**src/rtl/cmd_arg_decoder_pkg.sv**
```systemverilog
// cmd_dec_pkg: shared constants, state encoding and helpers for the command
// argument decoder (top cmd_arg_decoder, FIFO cmd_arg_fifo, bus interface).
package cmd_dec_pkg;

    localparam int          WORD_BITS     = 32;
    // Longest legal VLQ value in bytes; one more byte is an error.
    localparam logic [2:0]  VLQ_MAX_BYTES = 3'd5;
    // OR-ed into a first byte whose bits [6:5] are both set.
    localparam logic [31:0] SIGN_EXT      = 32'hFFFF_FFE0;

    typedef enum logic [2:0] {
        S_CMDID,
        S_ARGS,
        S_DISPATCH,
        S_EXEC,
        S_DISCARD
    } state_t;

    // States in which the message stream is being consumed.
    function automatic logic accepts_bytes(state_t s);
        return (s == S_CMDID) || (s == S_ARGS) || (s == S_DISCARD);
    endfunction

endpackage

```
**src/rtl/cmd_arg_decoder_if.sv**
```systemverilog
// cmd_arg_decoder_if: message byte stream plus the shared command/argument
// bus. The master modport is the decoder; the slave modport is its
// environment (message source and the executing unit).
interface cmd_arg_decoder_if
    import cmd_dec_pkg::*;
#(
    parameter int CMD_BITS = 6
) ();

    logic [7:0]           msg_data;
    logic                 msg_valid;
    logic                 msg_last;
    logic                 msg_ready;
    logic [CMD_BITS-1:0]  cmd;
    logic                 cmd_ready;
    logic [WORD_BITS-1:0] arg_data;
    logic                 arg_advance;
    logic                 cmd_done;
    logic                 decode_error;

    modport master (
        input  msg_data, msg_valid, msg_last, arg_advance, cmd_done,
        output msg_ready, cmd, cmd_ready, arg_data, decode_error
    );

    modport slave (
        output msg_data, msg_valid, msg_last, arg_advance, cmd_done,
        input  msg_ready, cmd, cmd_ready, arg_data, decode_error
    );

endinterface

```
**src/rtl/cmd_arg_decoder_fifo.sv**
```systemverilog
// cmd_arg_fifo: ARG_DEPTH x 32-bit argument FIFO with synchronous flush.
// The head output reads 0 whenever the FIFO is empty.
module cmd_arg_fifo
    import cmd_dec_pkg::*;
#(
    parameter int ARG_DEPTH = 8
) (
    input  logic                 clk,
    input  logic                 rst,
    input  logic                 push,
    input  logic                 pop,
    input  logic                 flush,
    input  logic [WORD_BITS-1:0] wdata,
    output logic [WORD_BITS-1:0] head,
    output logic                 empty,
    output logic                 full
);

    localparam int AW = $clog2(ARG_DEPTH);

    logic [WORD_BITS-1:0] mem [ARG_DEPTH];
    logic [AW:0]          wr_ptr;
    logic [AW:0]          rd_ptr;

    assign empty = (wr_ptr == rd_ptr);
    assign full  = (wr_ptr[AW] != rd_ptr[AW]) && (wr_ptr[AW-1:0] == rd_ptr[AW-1:0]);
    assign head  = empty ? '0 : mem[rd_ptr[AW-1:0]];

    // Pointer update; flush has priority over push and pop.
    always_ff @(posedge clk or posedge rst) begin
        // NOTE: sequential state uses non-blocking assignments so every
        // register samples pre-edge values regardless of statement order.
        if (rst) begin
            wr_ptr <= '0;
            rd_ptr <= '0;
        end else if (flush) begin
            wr_ptr <= '0;
            rd_ptr <= '0;
        end else begin
            if (push && !full)
                wr_ptr <= wr_ptr + (AW+1)'(1);
            if (pop && !empty)
                rd_ptr <= rd_ptr + (AW+1)'(1);
        end
    end

    // Storage write.
    always_ff @(posedge clk) begin
        // NOTE: the storage array has no reset; stale words are never
        // visible because head is forced to 0 while empty.
        if (push && !full && !flush)
            mem[wr_ptr[AW-1:0]] <= wdata;
    end

endmodule

```
**src/rtl/cmd_arg_decoder.sv**
```systemverilog
// cmd_arg_decoder: decodes one framed message (VLQ command id followed by
// VLQ arguments) into an argument FIFO and dispatches it on the shared
// command bus. One command in flight; the next message waits for cmd_done.
// Optional macro CMD_DEC_ERRCNT_EN adds a saturating 16-bit err_count port.
module cmd_arg_decoder
    import cmd_dec_pkg::*;
#(
    parameter int CMD_BITS  = 6,
    parameter int ARG_DEPTH = 8
) (
    input  logic                 clk,
    input  logic                 rst,
    cmd_arg_decoder_if.master    bus
`ifdef CMD_DEC_ERRCNT_EN
    ,
    output logic [15:0]          err_count
`endif
);

    state_t               state;
    logic [WORD_BITS-1:0] acc;
    logic [2:0]           byte_cnt;
    logic [CMD_BITS-1:0]  cmd_q;
    logic                 msg_ready_q;
    logic                 cmd_ready_q;
    logic                 decode_error_q;

    logic                 accept;
    logic                 complete;
    logic                 err;
    logic [WORD_BITS-1:0] value;
    logic                 push;
    logic                 pop;
    logic                 flush;
    logic                 fifo_empty;
    logic                 fifo_full;
    logic [WORD_BITS-1:0] fifo_head;

    assign accept = bus.msg_valid && msg_ready_q;

    // VLQ step and error detection for the byte offered this cycle.
    always_comb begin
        // NOTE: combinational logic uses blocking assignments, and every
        // output gets a default first so no latch can be inferred.
        value    = '0;
        complete = !bus.msg_data[7];
        err      = 1'b0;
        if (byte_cnt == 3'd0) begin
            value = {25'd0, bus.msg_data[6:0]};
            if (bus.msg_data[6:5] == 2'b11)
                value = value | SIGN_EXT;
        end else begin
            value = {acc[24:0], bus.msg_data[6:0]};
        end
        if (accept && (state == S_CMDID || state == S_ARGS)) begin
            if (byte_cnt == VLQ_MAX_BYTES)
                err = 1'b1;
            if (bus.msg_last && bus.msg_data[7])
                err = 1'b1;
            if (complete && state == S_CMDID && (value >> CMD_BITS) != '0)
                err = 1'b1;
            if (complete && state == S_ARGS && fifo_full)
                err = 1'b1;
        end
    end

    assign push  = accept && (state == S_ARGS) && complete && !err;
    assign pop   = bus.arg_advance && (state == S_DISPATCH || state == S_EXEC);
    assign flush = err || (state == S_EXEC && bus.cmd_done);

    cmd_arg_fifo #(
        .ARG_DEPTH (ARG_DEPTH)
    ) u_fifo (
        .clk   (clk),
        .rst   (rst),
        .push  (push),
        .pop   (pop),
        .flush (flush),
        .wdata (value),
        .head  (fifo_head),
        .empty (fifo_empty),
        .full  (fifo_full)
    );

    // Message/command state machine with registered handshake outputs.
    always_ff @(posedge clk or posedge rst) begin
        if (rst) begin
            state          <= S_CMDID;
            acc            <= '0;
            byte_cnt       <= '0;
            cmd_q          <= '0;
            msg_ready_q    <= 1'b0;
            cmd_ready_q    <= 1'b0;
            decode_error_q <= 1'b0;
        end else begin
            cmd_ready_q    <= 1'b0;
            decode_error_q <= 1'b0;
            case (state)
                S_CMDID, S_ARGS: begin
                    msg_ready_q <= 1'b1;
                    if (err) begin
                        decode_error_q <= 1'b1;
                        byte_cnt       <= '0;
                        state          <= bus.msg_last ? S_CMDID : S_DISCARD;
                    end else if (accept) begin
                        if (complete) begin
                            byte_cnt <= '0;
                            if (state == S_CMDID)
                                cmd_q <= value[CMD_BITS-1:0];
                            if (bus.msg_last) begin
                                state       <= S_DISPATCH;
                                msg_ready_q <= 1'b0;
                                cmd_ready_q <= 1'b1;
                            end else begin
                                state <= S_ARGS;
                            end
                        end else begin
                            acc      <= value;
                            byte_cnt <= byte_cnt + 3'd1;
                        end
                    end
                end
                S_DISPATCH: begin
                    state <= S_EXEC;
                end
                S_EXEC: begin
                    if (bus.cmd_done) begin
                        state       <= S_CMDID;
                        msg_ready_q <= accepts_bytes(S_CMDID);
                    end
                end
                S_DISCARD: begin
                    msg_ready_q <= 1'b1;
                    if (accept && bus.msg_last)
                        state <= S_CMDID;
                end
                default: begin
                    state       <= S_CMDID;
                    msg_ready_q <= 1'b0;
                end
            endcase
        end
    end

`ifdef CMD_DEC_ERRCNT_EN
    // Saturating count of discarded messages.
    always_ff @(posedge clk or posedge rst) begin
        if (rst)
            err_count <= '0;
        else if (err && err_count != 16'hFFFF)
            err_count <= err_count + 16'd1;
    end
`endif

    assign bus.msg_ready    = msg_ready_q;
    assign bus.cmd          = cmd_q;
    assign bus.cmd_ready    = cmd_ready_q;
    assign bus.arg_data     = fifo_head;
    assign bus.decode_error = decode_error_q;

endmodule
```
**src/flat_wrapper.sv**
```systemverilog
// flat-port wrapper written by rule: the top's interface ports become plain ports
module cmd_arg_decoder_flat import cmd_dec_pkg::*;
#(
    parameter int CMD_BITS  = 6,
    parameter int ARG_DEPTH = 8
)
  (clk, rst, bus_msg_data, bus_msg_valid, bus_msg_last, bus_arg_advance, bus_cmd_done, bus_msg_ready, bus_cmd, bus_cmd_ready, bus_arg_data, bus_decode_error);
  cmd_arg_decoder_if #(.CMD_BITS(CMD_BITS)) bus_i ();
  input  logic clk;
  input  logic rst;
  input wire logic [$bits(bus_i.msg_data)-1:0] bus_msg_data;
  input wire logic [$bits(bus_i.msg_valid)-1:0] bus_msg_valid;
  input wire logic [$bits(bus_i.msg_last)-1:0] bus_msg_last;
  input wire logic [$bits(bus_i.arg_advance)-1:0] bus_arg_advance;
  input wire logic [$bits(bus_i.cmd_done)-1:0] bus_cmd_done;
  output wire logic [$bits(bus_i.msg_ready)-1:0] bus_msg_ready;
  output wire logic [$bits(bus_i.cmd)-1:0] bus_cmd;
  output wire logic [$bits(bus_i.cmd_ready)-1:0] bus_cmd_ready;
  output wire logic [$bits(bus_i.arg_data)-1:0] bus_arg_data;
  output wire logic [$bits(bus_i.decode_error)-1:0] bus_decode_error;
  assign bus_i.msg_data = bus_msg_data;
  assign bus_i.msg_valid = bus_msg_valid;
  assign bus_i.msg_last = bus_msg_last;
  assign bus_i.arg_advance = bus_arg_advance;
  assign bus_i.cmd_done = bus_cmd_done;
  assign bus_msg_ready = bus_i.msg_ready;
  assign bus_cmd = bus_i.cmd;
  assign bus_cmd_ready = bus_i.cmd_ready;
  assign bus_arg_data = bus_i.arg_data;
  assign bus_decode_error = bus_i.decode_error;
  cmd_arg_decoder #(.CMD_BITS(CMD_BITS), .ARG_DEPTH(ARG_DEPTH)) u_core (.clk(clk), .rst(rst), .bus(bus_i));
endmodule
```
**config.mk**
```make
export PLATFORM = ihp-sg13g2
export DESIGN_NAME = cmd_arg_decoder_flat
export DESIGN_NICKNAME = d
export VERILOG_FILES = /design/src/rtl/cmd_arg_decoder_pkg.sv /design/src/rtl/cmd_arg_decoder_if.sv /design/src/rtl/cmd_arg_decoder_fifo.sv /design/src/rtl/cmd_arg_decoder.sv /design/src/flat_wrapper.sv
export SDC_FILE = /design/constraint.sdc
export NUM_CORES = 1
export LEC_CHECK = 0
export CAP_MARGIN = 15
export CORE_AREA = 20 20 303 306
export DETAILED_ROUTE_END_ITERATION = 6
export DIE_AREA = 0 0 323 326
export DONT_BUFFER_PORTS = 1
export HOLD_SLACK_MARGIN = 0.06
export PLACE_DENSITY_LB_ADDON = 0.2
export SLEW_MARGIN = 25
export SYNTH_ARGS = -nofsm -noshare
export SYNTH_HDL_FRONTEND = slang
export SYNTH_HIERARCHICAL = 1
export SYNTH_SLANG_ARGS = --single-unit
export TNS_END_PERCENT = 1
```
**constraint.sdc**
```tcl
create_clock -name clk -period 5.37 [get_ports clk]
set_input_delay 1.3425 -clock clk [delete_from_list [all_inputs] [get_ports clk]]
set_output_delay 1.3425 -clock clk [all_outputs]
set_load 0.05 [all_outputs]
```
After elaboration in Yosys (flattened, before gate mapping)

Memory sizes are Yosys's and may differ from the RTL's.
Index checks and enable logic that the tools add are counted.

Bitwise operators: 3
Add/sub/neg operators: 3
Reduce and logical (&&, ||, !) cells: 37
Mux-type cells: 38
Equality and inequality tests: 13

Operators by type and width:

| operator                                                                | number |
|---|---|
| 32-bit 2-to-1 mux                                                       | 3 |
| 32-bit nonzero test                                                     | 1 |
| 3-bit 2-to-1 mux                                                        | 9 |
| 1-bit 2-to-1 mux                                                        | 19 |
| 1-bit logical AND                                                       | 17 |
| 4-bit 2-to-1 mux                                                        | 4 |
| 3-bit one-hot mux with 4 select lines                                   | 1 |
| 4-bit by 1-bit adder with 4-bit output, second input constant           | 2 |
| 4-bit AND reduction                                                     | 2 |
| 3-bit by 2-bit equality test with 1-bit output, second input constant   | 2 |
| 3-bit equality test, second input constant                              | 2 |
| 3-bit zero test                                                         | 2 |
| 2-bit nonzero test                                                      | 3 |
| 1-bit zero test                                                         | 5 |
| 5-bit AND reduction                                                     | 1 |
| 4-bit equality test                                                     | 1 |
| 1-bit one-hot mux with 4 select lines                                   | 1 |
| 2-bit AND reduction                                                     | 2 |
| 3-bit by 1-bit adder with 3-bit output, second input constant           | 1 |
| 3-bit by 1-bit equality test with 1-bit output, second input constant   | 1 |
| 3-bit equality test                                                     | 1 |
| 1-bit logical OR                                                        | 3 |
| 3-bit by 1-bit inequality test with 1-bit output, second input constant | 1 |
| 3-bit by 2-bit inequality test with 1-bit output, second input constant | 1 |
| 7 further kinds                                                         | 9 |

Bits in writable memories: 256
Memories kept: 1
Output and inout bits: 41
Register bits after elaboration: 48
Word-level logic and storage cells: 104

Memory list:

| name              | words | bits a word | rd ports | clocked after memory_dff | wr ports | RTL line                   | RTL |
|---|---|---|---|---|---|---|---|
| u_core.u_fifo.mem | 8     | 32          | 1        | 0                        | 1        | cmd_arg_decoder_fifo.sv:21 | `logic [WORD_BITS-1:0] mem [ARG_DEPTH];` |

Depth between registers and ports, before layout

Gate-level depths: netlist of run 1.

Depth after elaboration: 14
Depth in mapped cells: 16

Hierarchy

Netlist of run 1, hierarchy kept.

By module, submodules not included:

| module          | cells each | area an instance (sq um) | instances |
|---|---|---|---|
| cmd_arg_fifo    | 835        | 23,095.5                 | 1 |
| cmd_arg_decoder | 187        | 3,775.7                  | 1 |

Worst setup path before layout of run 1

Ideal clock, no wire load.

Kind: input -> register
Start: input port bus_msg_valid
End: memory u_core.u_fifo.mem[6][11]
Arrival: 2,477 ps
Setup slack: 2,775 ps
Required time: 5,252 ps
Library setup time: 118 ps
Buffers on the path: 3
Stages: 10
Cells stage by stage: and2_1 and4_1 and2_1 buf_2 inv_1 nor2_1 nand4_1 buf_8 buf_16 mux2_1

Longest elaborated chain between the ends: 9

RTL lines:

| element                                  | RTL line                   | RTL |
|---|---|---|
| start, declared                          | flat_wrapper.sv:12         | `input wire logic [$bits(bus_i.msg_valid)-1:0] bus_msg_valid;` |
| 1-bit logical AND *                      | cmd_arg_decoder.sv:39      | `assign accept = bus.msg_valid && msg_ready_q;` |
| 1-bit logical AND                        | cmd_arg_decoder.sv:55      | `if (accept && (state == S_CMDID \|\| state == S_ARGS)) begin` |
| 1-bit 2-to-1 mux                         | cmd_arg_decoder.sv:55      |  |
| 1-bit zero test                          | cmd_arg_decoder.sv:67      | `assign push = accept && (state == S_ARGS) && complete && !err;` |
| 1-bit logical AND *                      | cmd_arg_decoder.sv:67      |  |
| net u_core.push                          | cmd_arg_decoder.sv:32      | `logic push;` |
| 1-bit logical AND * (2 in a row)         | cmd_arg_decoder_fifo.sv:51 | `if (push && !full && !flush)` |
| 1-bit 2-to-1 mux *                       | cmd_arg_decoder_fifo.sv:51 |  |
| 1-bit 2-to-1 mux (not written as such) * | cmd_arg_decoder_fifo.sv:52 | `mem[wr_ptr[AW-1:0]] <= wdata;` |
| end, declared                            | cmd_arg_decoder_fifo.sv:21 |  |

The timed path passes the listed nets; every way through them passes the cells marked *.

Worst setup path in the final report of run 1

Start: register u_core.u_fifo.rd_ptr[1]
End: output port bus_arg_data[24]

Longest elaborated chain between the ends: 2

RTL lines:

| element                                                              | RTL line                   | RTL |
|---|---|---|
| start, declared                                                      | cmd_arg_decoder_fifo.sv:23 | `logic [AW:0] rd_ptr;` |
| start signal, assigned                                               | cmd_arg_decoder_fifo.sv:43 | `rd_ptr <= rd_ptr + (AW+1)'(1);` |
| memory read 8 x 32 bit / 4-bit equality test (equally long branches) | n/a                        |  |
| 32-bit 2-to-1 mux *                                                  | cmd_arg_decoder_fifo.sv:27 | `assign head = empty ? '0 : mem[rd_ptr[AW-1:0]];` |
| end, declared                                                        | flat_wrapper.sv:19         | `output wire logic [$bits(bus_i.arg_data)-1:0] bus_arg_data;` |

Mark *: on every way between the ends. The rest lies on a longest branch, timed or not.

==> metrics.md, run 1 <==
| Metric | Value |
|---|---|
| Outcome | `finished, final reports clean` |
| Endpoints failing setup | `0` |
| Final core occ | `0.378` |
| Slew @ Worst Pin | `0.762 ns` |
| Fin Clk Skew | `0.00491 ns` |
| CTS sink count | `304` |
| Final Wtd Congestion | `0.485` |
| DR WL/cell | `35.7 µm` |
| Leak | `3260 nW` |
| Largest net degree at the start of global routing | `12` |
| Post-synthesis cell area | `0.0269 mm²` |
| Dpl cell area | `0.0277 mm²` |
| Startpoint types | `register` |
| # DRC | `0` |
| Kind of critical path | `reg -> out` |
| DR vias/cell | `6.13` |
| Clk slew on worst S/H paths | `0.02 ns` |
| Die area | `0.105 mm²` |
| CP required | `4.03 ns` |
| GR Overflow Total | `0` |
| N_taps | `0` |
| Post-Synthesis Cells | `1022` |
| DRT iter0 DRCs | `257` |
| NumNets Final | `1339` |
| Slew HR | `0.696` |
| Cts hold-fix bufs | `0` |
| Final Hold Viols | `0` |
| Crit end category | `primary output` |
| Fill cells | `4725` |
| Critical path peak fanout | `8` |
| Slew Viols, Final | `0` |
| Core area | `0.0791 mm²` |
| Share of cells above drive strength 1 | `0.0536` |
| FF+latch count, synth | `304` |
| Area growth, synth to finish | `11.2%` |
| F_max | `266 MHz` |
| Worst-skew pair later-pin latency | `0.27 ns` |
| Num ports | `55` |
| Distinct cells, synth | `37` |
| Detailed-route via count | `8126` |
| Fin area | `0.0299 mm²` |
| Number of global-route vias before repair | `9229` |
| First-pass iteration count of the detailed router | `4` |
| Max-cap violations | `0` |
| Unrepaired setup endpoints after global routing | `no` |
| Most frequent cells in the layout | `304 x dfrbpq_1, 289 x mux2_1, 256 x tiehi` |
| Seq/Total Area, Yosys | `0.554` |
| Post-DP HPWL | `34.3 mm` |
| Detail Route Antenna Nets | `0` |
| Ys flop type | `dfrbpq_1` |
| Root Buffer Master | `buf_16` |
| DIE HEIGHT | `326 µm` |
| H-tree depth | `3` |
| Setup bufs post-CTS | `0` |
| Total CTS buffers | `47` |
| Die Width | `323 µm` |
| Final period utilization | `0.701` |
| Clk buf depth | `3` |
| Syn avg cell area | `26.3 µm²` |
| GRT Overall Usage | `0.0598` |
| Antenna violations before repair | `0` |
| Post-cts resize count | `0` |
| Crit path arrival time | `2.42 ns` |
| Finished Layout Cells | `1325` |
| # diodes | `0` |
| Input/output buffers | `0` |
| Max-fanout violation count | `0` |
| CTS tree | `built` |
| Worst VDD drop | `0.00190 V` |
| Pwr Density | `231 mW/mm²` |
| Total wire length | `47.3 mm` |
| Initial Util | `0.340` |
| Row count | `74` |
| Syn. warnings | `5` |
| First-pass GRT wire length | `71.3 mm` |
| Most common cell after layout, fill and taps aside | `dfrbpq_1` |
| Min cycle time layout | `3.77 ns` |
| Worst hold-check path type | `reg -> reg` |
| Setup TNS | `0 ns` |
| Cells after DPL | `1276` |
[routing by layer]
metal	part of all wire	wire length, µm	vias up	track usage
Metal5	0	0	-	0
Metal4	0.0023	111	0	0
Metal3	0.49	23100	39	0.107
Metal2	0.51	24100	3754	0.134
Metal1	-	-	4333	-
[sequential cells by signal, indices dropped and copies added (netlist names)]
signal / cells
u_core/u_fifo/mem: 256
u_core/acc: 25
u_core/bus.cmd: 6
u_core/u_fifo/rd_ptr: 4
u_core/u_fifo/wr_ptr: 4
u_core/byte_cnt: 3
u_core/state: 3
u_core/bus.cmd_ready: 1
u_core/bus.decode_error: 1
u_core/bus.msg_ready: 1
[cells in the mapped netlist (5+ instances only)]
library cell	n	area share
nor3_1	6	0.0020
nand2_1	13	0.0035
a21oi_1	39	0.013
mux2_1	289	0.20
a21o_1	17	0.0080
mux4_1	64	0.091
a21o_2	13	0.0070
buf_16	16	0.027
inv_1	13	0.0026
o21ai_1	15	0.0051
nand4_1	6	0.0024
and2_1	31	0.010
buf_1	45	0.012
nor2_1	45	0.012
buf_2	12	0.0041
dfrbpq_1	304	0.55
buf_4	11	0.0059
nand3_1	10	0.0034
nor2b_1	14	0.0047
buf_8	21	0.018
and4_1	5	0.0027
[path summary, 6_finish.rpt]
path,startpoint,to,slack [ns],depth (start not counted)
max,u_core/u_fifo/rd_ptr[1],bus_arg_data[24],1.60,8
min reg2reg,u_core/acc[5],u_core/acc[5],0.30,2
min,u_core/acc[5],u_core/acc[5],0.30,2
min in group asynchronous,rst,u_core/acc[5],1.40,1
max reg2reg,u_core/u_fifo/rd_ptr[1],u_core/u_fifo/mem[4][10],2.43,14
max in group asynchronous,rst,u_core/acc[20],3.23,4
[stage by stage]
step                hold WS (ns)  setup slack [ns]  power, mW
finish                     0.304              1.60       6.90
global route               0.320              1.33       7.17
CTS                        0.304              1.47       6.96
detailed placement         0.297              1.71       4.94
global placement           0.291              1.75       4.93
floorplan                  0.273              2.78       4.66
[worst max-delay path: stages, from the launching register on]
cell      delay (ns)
dfrbpq_1        0.31
buf_1           0.32
buf_1           0.26
buf_1           0.30
buf_1           0.30
mux4_1          0.15
nor2b_1         0.10
a21oi_1         0.04
nor2_1          0.36
[where the power goes]
part	total (mW)	switching (mW)	internal (mW)
combinational	1.17	0.648	0.525
sequential	3.71	0.188	3.52
clock	2.02	0.687	1.33
total	6.90	1.52	5.37
[cell type report]
class                   count  area [µm²]  share of cell area
flip-flops and latches    304       14900               0.498
multi-input cells         597       10100               0.337
clock buffers              49        2220              0.0744
repair buffers            104         758              0.0254
inverters                  15        85.3             0.00285
tie cells                 256        1860              0.0622
[kinds of logic after synthesis]
| family | Yosys count | share of synthesized area |
|---|---|---|
| mux | 353 | 0.286 |
| simple gates | 152 | 0.0514 |
| flops | 304 | 0.554 |
| xor+xnor | 5 | 0.00270 |
| compound gates | 87 | 0.0348 |
| other cells | 1 | 0.000270 |
| buf+inv | 120 | 0.0708 |
No activity file was read; power rests on OpenSTA's default activity.
==> inputs of run 2 (changes only) <==
--- a/config.mk
+++ b/config.mk
@@ -5,6 +5,7 @@
 export SDC_FILE = /design/constraint.sdc
 export NUM_CORES = 1
 export LEC_CHECK = 0
+export ABC_AREA = 1
 export CAP_MARGIN = 15
 export CORE_AREA = 20 20 303 306
 export DETAILED_ROUTE_END_ITERATION = 6
==> constraint.sdc (replaced) <==
create_clock -name clk -period 3 [get_ports clk]
set_input_delay 0.75 -clock clk [delete_from_list [all_inputs] [get_ports clk]]
set_output_delay 0.75 -clock clk [all_outputs]
set_load 0.05 [all_outputs]
==> metrics.md, run 2 <==
| Metric | Value |
|---|---|
| Outcome | `finished, final reports clean` |
| Endpoints failing setup | `0` |
| Final Hold Viols | `0` |
| Metal2 wire length | `28.5 mm` |
| GR Overflow Total | `0` |
| Metal3 WL | `27.4 mm` |
| Synth top cells by count | `340 x nand2_1, 304 x dfrbpq_1, 289 x o21ai_1, 102 x inv_1, 54 x buf_8` |
| Most common cell after layout, fill and taps aside | `nand2_1` |
| Gate power share | `0.238` |
| Slew Viols, Final | `0` |
| Post-synthesis cell area | `0.0269 mm²` |
| DR WL/cell | `28.9 µm` |
| DR vias/cell | `5.89` |
| First-pass GRT wire length | `86.0 mm` |
| Ys flop type | `dfrbpq_1` |
| Pwr Density | `463 mW/mm²` |
| Crit-path max cell delay | `0.25 ns` |
| Max-cap violations | `0` |
| Antenna violations before repair | `0` |
| Final Wtd Congestion | `0.488` |
| Setup crit start | `u_core/u_fifo/rd_ptr[1]` |
| Setup TNS | `0 ns` |
| Initial Util | `0.341` |
| R2R Setup Slk | `0.35 ns` |
| Min cycle time layout | `2.74 ns` |
| Share of cells above drive strength 1 | `0.0621` |
| Total CTS buffers | `47` |
| R2r worst-path depth | `17` |
| Max reg flops | `256` |
| Detail Route Antenna Nets | `0` |
| CTS tree | `built` |
| Crit path arrival time | `1.99 ns` |
| DRT iter0 DRCs | `490` |
| Clk buf depth | `3` |
| Most common cell on crit path | `buf_1` |
| Hold depth | `2` |
| CP required | `2.25 ns` |
| Cells after DPL | `1914` |
| Largest net degree at the start of global routing | `9` |
| DP Worst Slack | `0.0882 ns` |
| Dpl cell area | `0.0288 mm²` |
| Top post-synthesis cells by area | `dfrbpq_1 55%, o21ai_1 9.7%, nand2_1 9.2%` |
| Core area | `0.0791 mm²` |
| P_int | `10.3 mW` |
| Synth top area share | `0.553` |
| GRT Overall Usage | `0.0706` |
| Syn avg cell area | `17.3 µm²` |
| DIE HEIGHT | `326 µm` |
| Area leader, netlist | `dfrbpq_1` |
| Post-Synthesis Cells | `1558` |
| Total wire length | `56.7 mm` |
| Row count | `74` |
| Fin area | `0.0310 mm²` |
| Flop pwr share | `0.511` |
| Slowest-stage cell, CP | `dfrbpq_1` |
| Die area | `0.105 mm²` |
| NumNets Final | `1977` |
| Clk slew on worst S/H paths | `0.02 ns` |
| Kind of critical path | `reg -> out` |
| Number of global-route vias before repair | `12000` |
| Startpoint types | `register` |
| Worst hold-check path type | `reg -> reg` |
| Seq/Total Area, Yosys | `0.553` |
| First-pass iteration count of the detailed router | `4` |
| Syn. warnings | `5` |
| Critical R2R Launch | `u_core/byte_cnt[1]` |
| Switching Share | `0.280` |
| Fill cells | `4971` |
| Final period utilization | `0.914` |
| Fin Clk Skew | `0.00416 ns` |
| Input/output buffers | `0` |
| CTS sink count | `304` |
| # DRC | `0` |
| Leak | `3150 nW` |
| Distinct cells, synth | `31` |
| Multi-input logic area | `0.00965 mm²` |
| Setup WS post-layout | `0.257 ns` |
| Clock network fraction of design power | `0.251` |
| Post-DP HPWL | `43.3 mm` |
| Max-fanout violation count | `0` |
| # diodes | `0` |
| Unrepaired setup endpoints after global routing | `no` |
| Slew HR | `0.810` |
| Crit end category | `primary output` |
| Area growth, synth to finish | `15.2%` |
| Detailed-route via count | `11600` |
| R2r endpoint | `u_core/u_fifo/mem[7][10]` |
| Root Buffer Master | `buf_16` |
| Finished Layout Cells | `1963` |
| Top-count cell post-synth | `nand2_1` |
| Pwr Total | `14.4 mW` |
| Sequential cell area | `0.0149 mm²` |
| Metal4 WL | `765 µm` |
| Most frequent cells in the layout | `338 x nand2_1, 304 x dfrbpq_1, 289 x o21ai_1` |
| F_max | `365 MHz` |
| Net switching power | `4.02 mW` |
| N_taps | `0` |
| Critical path peak fanout | `8` |
| Worst VDD drop | `0.00768 V` |
| H-tree depth | `3` |
| CP Cell Sequence | `inv_2 -> nor2_1 -> buf_2 -> buf_1 -> buf_1 -> a21o_1 -> a221oi_1 -> nor3_1 -> buf_4` |
| FF+latch count, synth | `304` |
| Num ports | `55` |
| Die Width | `323 µm` |
| Slew @ Worst Pin | `0.477 ns` |
| Worst-skew pair later-pin latency | `0.27 ns` |
| Hold EP | `u_core/u_fifo/mem[1][19]` |
| Start point of the worst hold path | `u_core/u_fifo/mem[1][19]` |
-- run 2: worst max path at each step --
| stage | depth (start not counted) | slack, ns | end |
|---|---|---|---|
| 3_5_place_dp | 18 | 0.09 | u_core/u_fifo/mem[7][10] |
| 4_1_cts | 9 | 0.09 | bus_arg_data[26] |
| 3_3_place_gp | 19 | 0.14 | u_core/u_fifo/mem[7][3] |
| 6_report | 9 | 0.26 | bus_arg_data[26] |
| 5_1_grt | 9 | 0.001 | bus_arg_data[26] |
| 2_1_floorplan | 19 | 0.77 | u_core/u_fifo/mem[0][7] |
-- run 2: worst max-delay path, delay by kind of cell, from the launching register on --
family | cells | cell delay, ns
compound gates | 2 | 0.19
buf+inv | 5 | 0.96
flops | 1 | 0.25
simple gates | 2 | 0.31
-- run 2: stage by stage --
| stage | hold WS, ns | utilization |
|---|---|---|
| final | 0.285 | 0.393 |
| after global routing | 0.299 | 0.393 |
| after CTS | 0.288 | 0.392 |
| after detailed placement | 0.280 | 0.364 |
| after global placement | 0.276 | 0.364 |
| after floorplan | 0.262 | - |
-- run 2: area by class of cell --
cell class | count | share of cell area
multi-input cells | 1034 | 0.311
inverters | 104 | 0.0184
flip-flops and latches | 304 | 0.480
repair buffers | 216 | 0.0596
clock buffers | 49 | 0.0716
tie cells | 256 | 0.0599
-- run 2: power by group through the flow --
stage               clock, mW  sequential [mW]  combinational (mW)
finish                   3.61             7.34                3.42
global route             3.80             7.42                3.84
CTS                      3.66             7.35                3.48
detailed placement          0             7.39                3.47
global placement            0             7.38                3.44
floorplan                   0             7.25                2.31
-- run 2: repair_timing --
item / 4_1_cts / 5_1_grt
setup endpoints to repair: 3 / 17
pin swaps: 0 / 2
hold buffers: 0 / 0
gates resized for setup: 1 / 6
setup buffers: 0 / 0
-- run 2: cells by family (layout without fill, tap and decap cells) --
| logic type | count (synthesis) | after routing | synth area share |
|---|---|---|---|
| buffers and inverters | 219 | 369 | 0.0891 |
| xor gates and xnor gates | 6 | 6 | 0.00323 |
| AOI/OAI and AO/OA | 434 | 434 | 0.162 |
| and+or+nand+nor | 549 | 549 | 0.163 |
| muxes | 45 | 45 | 0.0303 |
| other | 1 | 256 | 0.000269 |
| DFF | 304 | 304 | 0.553 |
-- run 2: metal layers --
layer,part of all wire,GRT usage,vias to the layer above
Metal5,0.000035,0,-
Metal4,0.013,0,2
Metal3,0.48,0.125,125
Metal2,0.50,0.160,5368
Metal1,-,-,6073
==> inputs of run 3 (changes only) <==
--- a/config.mk
+++ b/config.mk
@@ -7,9 +7,9 @@
 export LEC_CHECK = 0
 export ABC_AREA = 1
 export CAP_MARGIN = 15
-export CORE_AREA = 20 20 303 306
+export CORE_AREA = 20 20 321 324
 export DETAILED_ROUTE_END_ITERATION = 6
-export DIE_AREA = 0 0 323 326
+export DIE_AREA = 0 0 341 344
 export DONT_BUFFER_PORTS = 1
 export HOLD_SLACK_MARGIN = 0.06
 export PLACE_DENSITY_LB_ADDON = 0.2
==> metrics.md, run 3 (synthesized netlist as in run 2, its figures left out) <==
| Metric | Value |
|---|---|
| DIE HEIGHT | `344 µm` |
| Max-fanout violation count | `0` |
| Total CTS buffers | `47` |
| Metal4 WL | `633 µm` |
| Start point of the worst hold path | `u_core/u_fifo/mem[1][16]` |
| CP required | `2.25 ns` |
| R2R Setup Slk | `0.32 ns` |
| Detailed-route via count | `11500` |
| Initial Util | `0.300` |
| Row count | `79` |
| Root Buffer Master | `buf_16` |
| DRT iter0 DRCs | `470` |
| Final Hold Viols | `0` |
| Metal2 wire length | `28.9 mm` |
| CTS tree | `built` |
| Slew HR | `0.800` |
| Num ports | `55` |
| GRT Overall Usage | `0.0638` |
| Pwr Density | `464 mW/mm²` |
| Share of cells above drive strength 1 | `0.0601` |
| DR vias/cell | `5.84` |
| First-pass GRT wire length | `86.2 mm` |
| GR Overflow Total | `0` |
| R2r worst-path depth | `17` |
| Kind of critical path | `reg -> out` |
| Input/output buffers | `0` |
| Unrepaired setup endpoints after global routing | `no` |
| # diodes | `0` |
| Slew @ Worst Pin | `0.501 ns` |
| Post-DP HPWL | `43.7 mm` |
| F_max | `357 MHz` |
| Clk slew on worst S/H paths | `0.02 ns` |
| DR WL/cell | `29.3 µm` |
| Die Width | `341 µm` |
| Metal3 WL | `27.9 mm` |
| Die area | `0.117 mm²` |
| NumNets Final | `1977` |
| Outcome | `finished, final reports clean` |
| Slew Viols, Final | `0` |
| H-tree depth | `3` |
| Hold EP | `u_core/u_fifo/mem[1][16]` |
| Area growth, synth to finish | `15.8%` |
| First-pass iteration count of the detailed router | `4` |
| Crit path arrival time | `2.05 ns` |
| Cts hold-fix bufs | `0` |
| N_taps | `0` |
| CTS sink count | `304` |
| Fin Clk Skew | `0.00580 ns` |
| Setup TNS | `0 ns` |
| Worst hold-check path type | `reg -> reg` |
| Largest net degree at the start of global routing | `9` |
| Total wire length | `57.5 mm` |
| Setup bufs post-CTS | `0` |
| Final Wtd Congestion | `0.477` |
| Final hold slack | `0.284 ns` |
| Max-cap violations | `0` |
| Final period utilization | `0.934` |
| Core area | `0.0897 mm²` |
| Detail Route Antenna Nets | `0` |
| Worst VDD drop | `0.0205 V` |
| Critical R2R Launch | `u_core/byte_cnt[0]` |
| Endpoints failing setup | `0` |
| Startpoint types | `register` |
| Leak | `3800 nW` |
| R2r endpoint | `u_core/u_fifo/mem[4][5]` |
| Crit end category | `primary output` |
| Min cycle time layout | `2.80 ns` |
| # DRC | `0` |
| Number of global-route vias before repair | `11900` |
| Most common cell after layout, fill and taps aside | `nand2_1` |
| Critical path peak fanout | `7` |
| Worst-skew pair later-pin latency | `0.27 ns` |
| Clk buf depth | `3` |
| Antenna violations before repair | `0` |
| Most frequent cells in the layout | `339 x nand2_1, 304 x dfrbpq_1, 289 x o21ai_1` |
| Hold depth | `2` |
| Max reg flops | `256` |
run 3: cell types whose count changed in the layout (fill, tap and decap cells not counted):
cell / change
buf_2: -17
buf_8: +11
buf_1: +3
buf_4: +3
nand2_1: +1
nand2_2: -1
run 3: per-stage QoR:
stage / total power, mW / std cells / area, µm² / util / setup slack (ns)
2_1_floorplan: 9.56 / 1813 / 28800 / - / 0.769
6_report: 14.5 / 1963 / 31200 / 0.348 / 0.197
3_5_place_dp: 11.0 / 1914 / 29000 / 0.323 / 0.0152
4_1_cts: 14.6 / 1963 / 31200 / 0.348 / 0.0799
5_1_grt: 15.2 / 1963 / 31200 / 0.348 / 0.0202
3_3_place_gp: 10.9 / 1914 / 29000 / 0.323 / 0.0418
run 3: timing repair:
item | 4_1_cts | 5_1_grt
resized for setup | 0 | 5
setup endpoints to repair | 0 | 37
hold endpoints to repair | 0 | 0
run 3: final cells by class:
cell class                      count  area (µm²)
Timing Repair Buffer              216        2020
Sequential cell                   304       14900
Multi-Input combinational cell   1034        9640
Tie cell                          256        1860
Clock buffer                       49        2220
Inverter                          104         572
Fill cell                        5808       58500
run 3: metal layers:
layer	share of wire	vias up	global-route usage
Metal2	0.50	5289	0.145
Metal4	0.011	2	0
Metal3	0.49	110	0.113
Metal5	0.00014	-	0
Metal1	-	6072	-
run 3: report_power, final:
part           internal, mW  switching (mW)
Clock                  2.38            1.25
Sequential             6.91           0.434
Combinational          1.15            2.38
run 3: worst max-delay path by stage:
| stage | end | slack, ns | start | cells after the start |
|---|---|---|---|---|
| 2_1_floorplan | u_core/u_fifo/mem[0][7] | 0.77 | bus_msg_data[6] | 19 |
| 3_3_place_gp | u_core/u_fifo/mem[4][11] | 0.04 | bus_msg_data[6] | 19 |
| 3_5_place_dp | u_core/u_fifo/mem[4][5] | 0.02 | bus_msg_data[6] | 18 |
| 4_1_cts | bus_arg_data[3] | 0.08 | u_core/u_fifo/rd_ptr[0] | 7 |
| 5_1_grt | bus_arg_data[3] | 0.02 | u_core/u_fifo/rd_ptr[0] | 8 |
| 6_report | bus_arg_data[26] | 0.20 | u_core/u_fifo/rd_ptr[0] | 8 |
run 3: worst max-delay path: stages, from the launching register on:
cell and delay, ns:
dfrbpq_1 0.26, nor2_1 0.28, buf_1 0.24, buf_1 0.22
buf_1 0.21, a21o_1 0.15, a221oi_1 0.04, nor3_1 0.19
buf_4 0.20
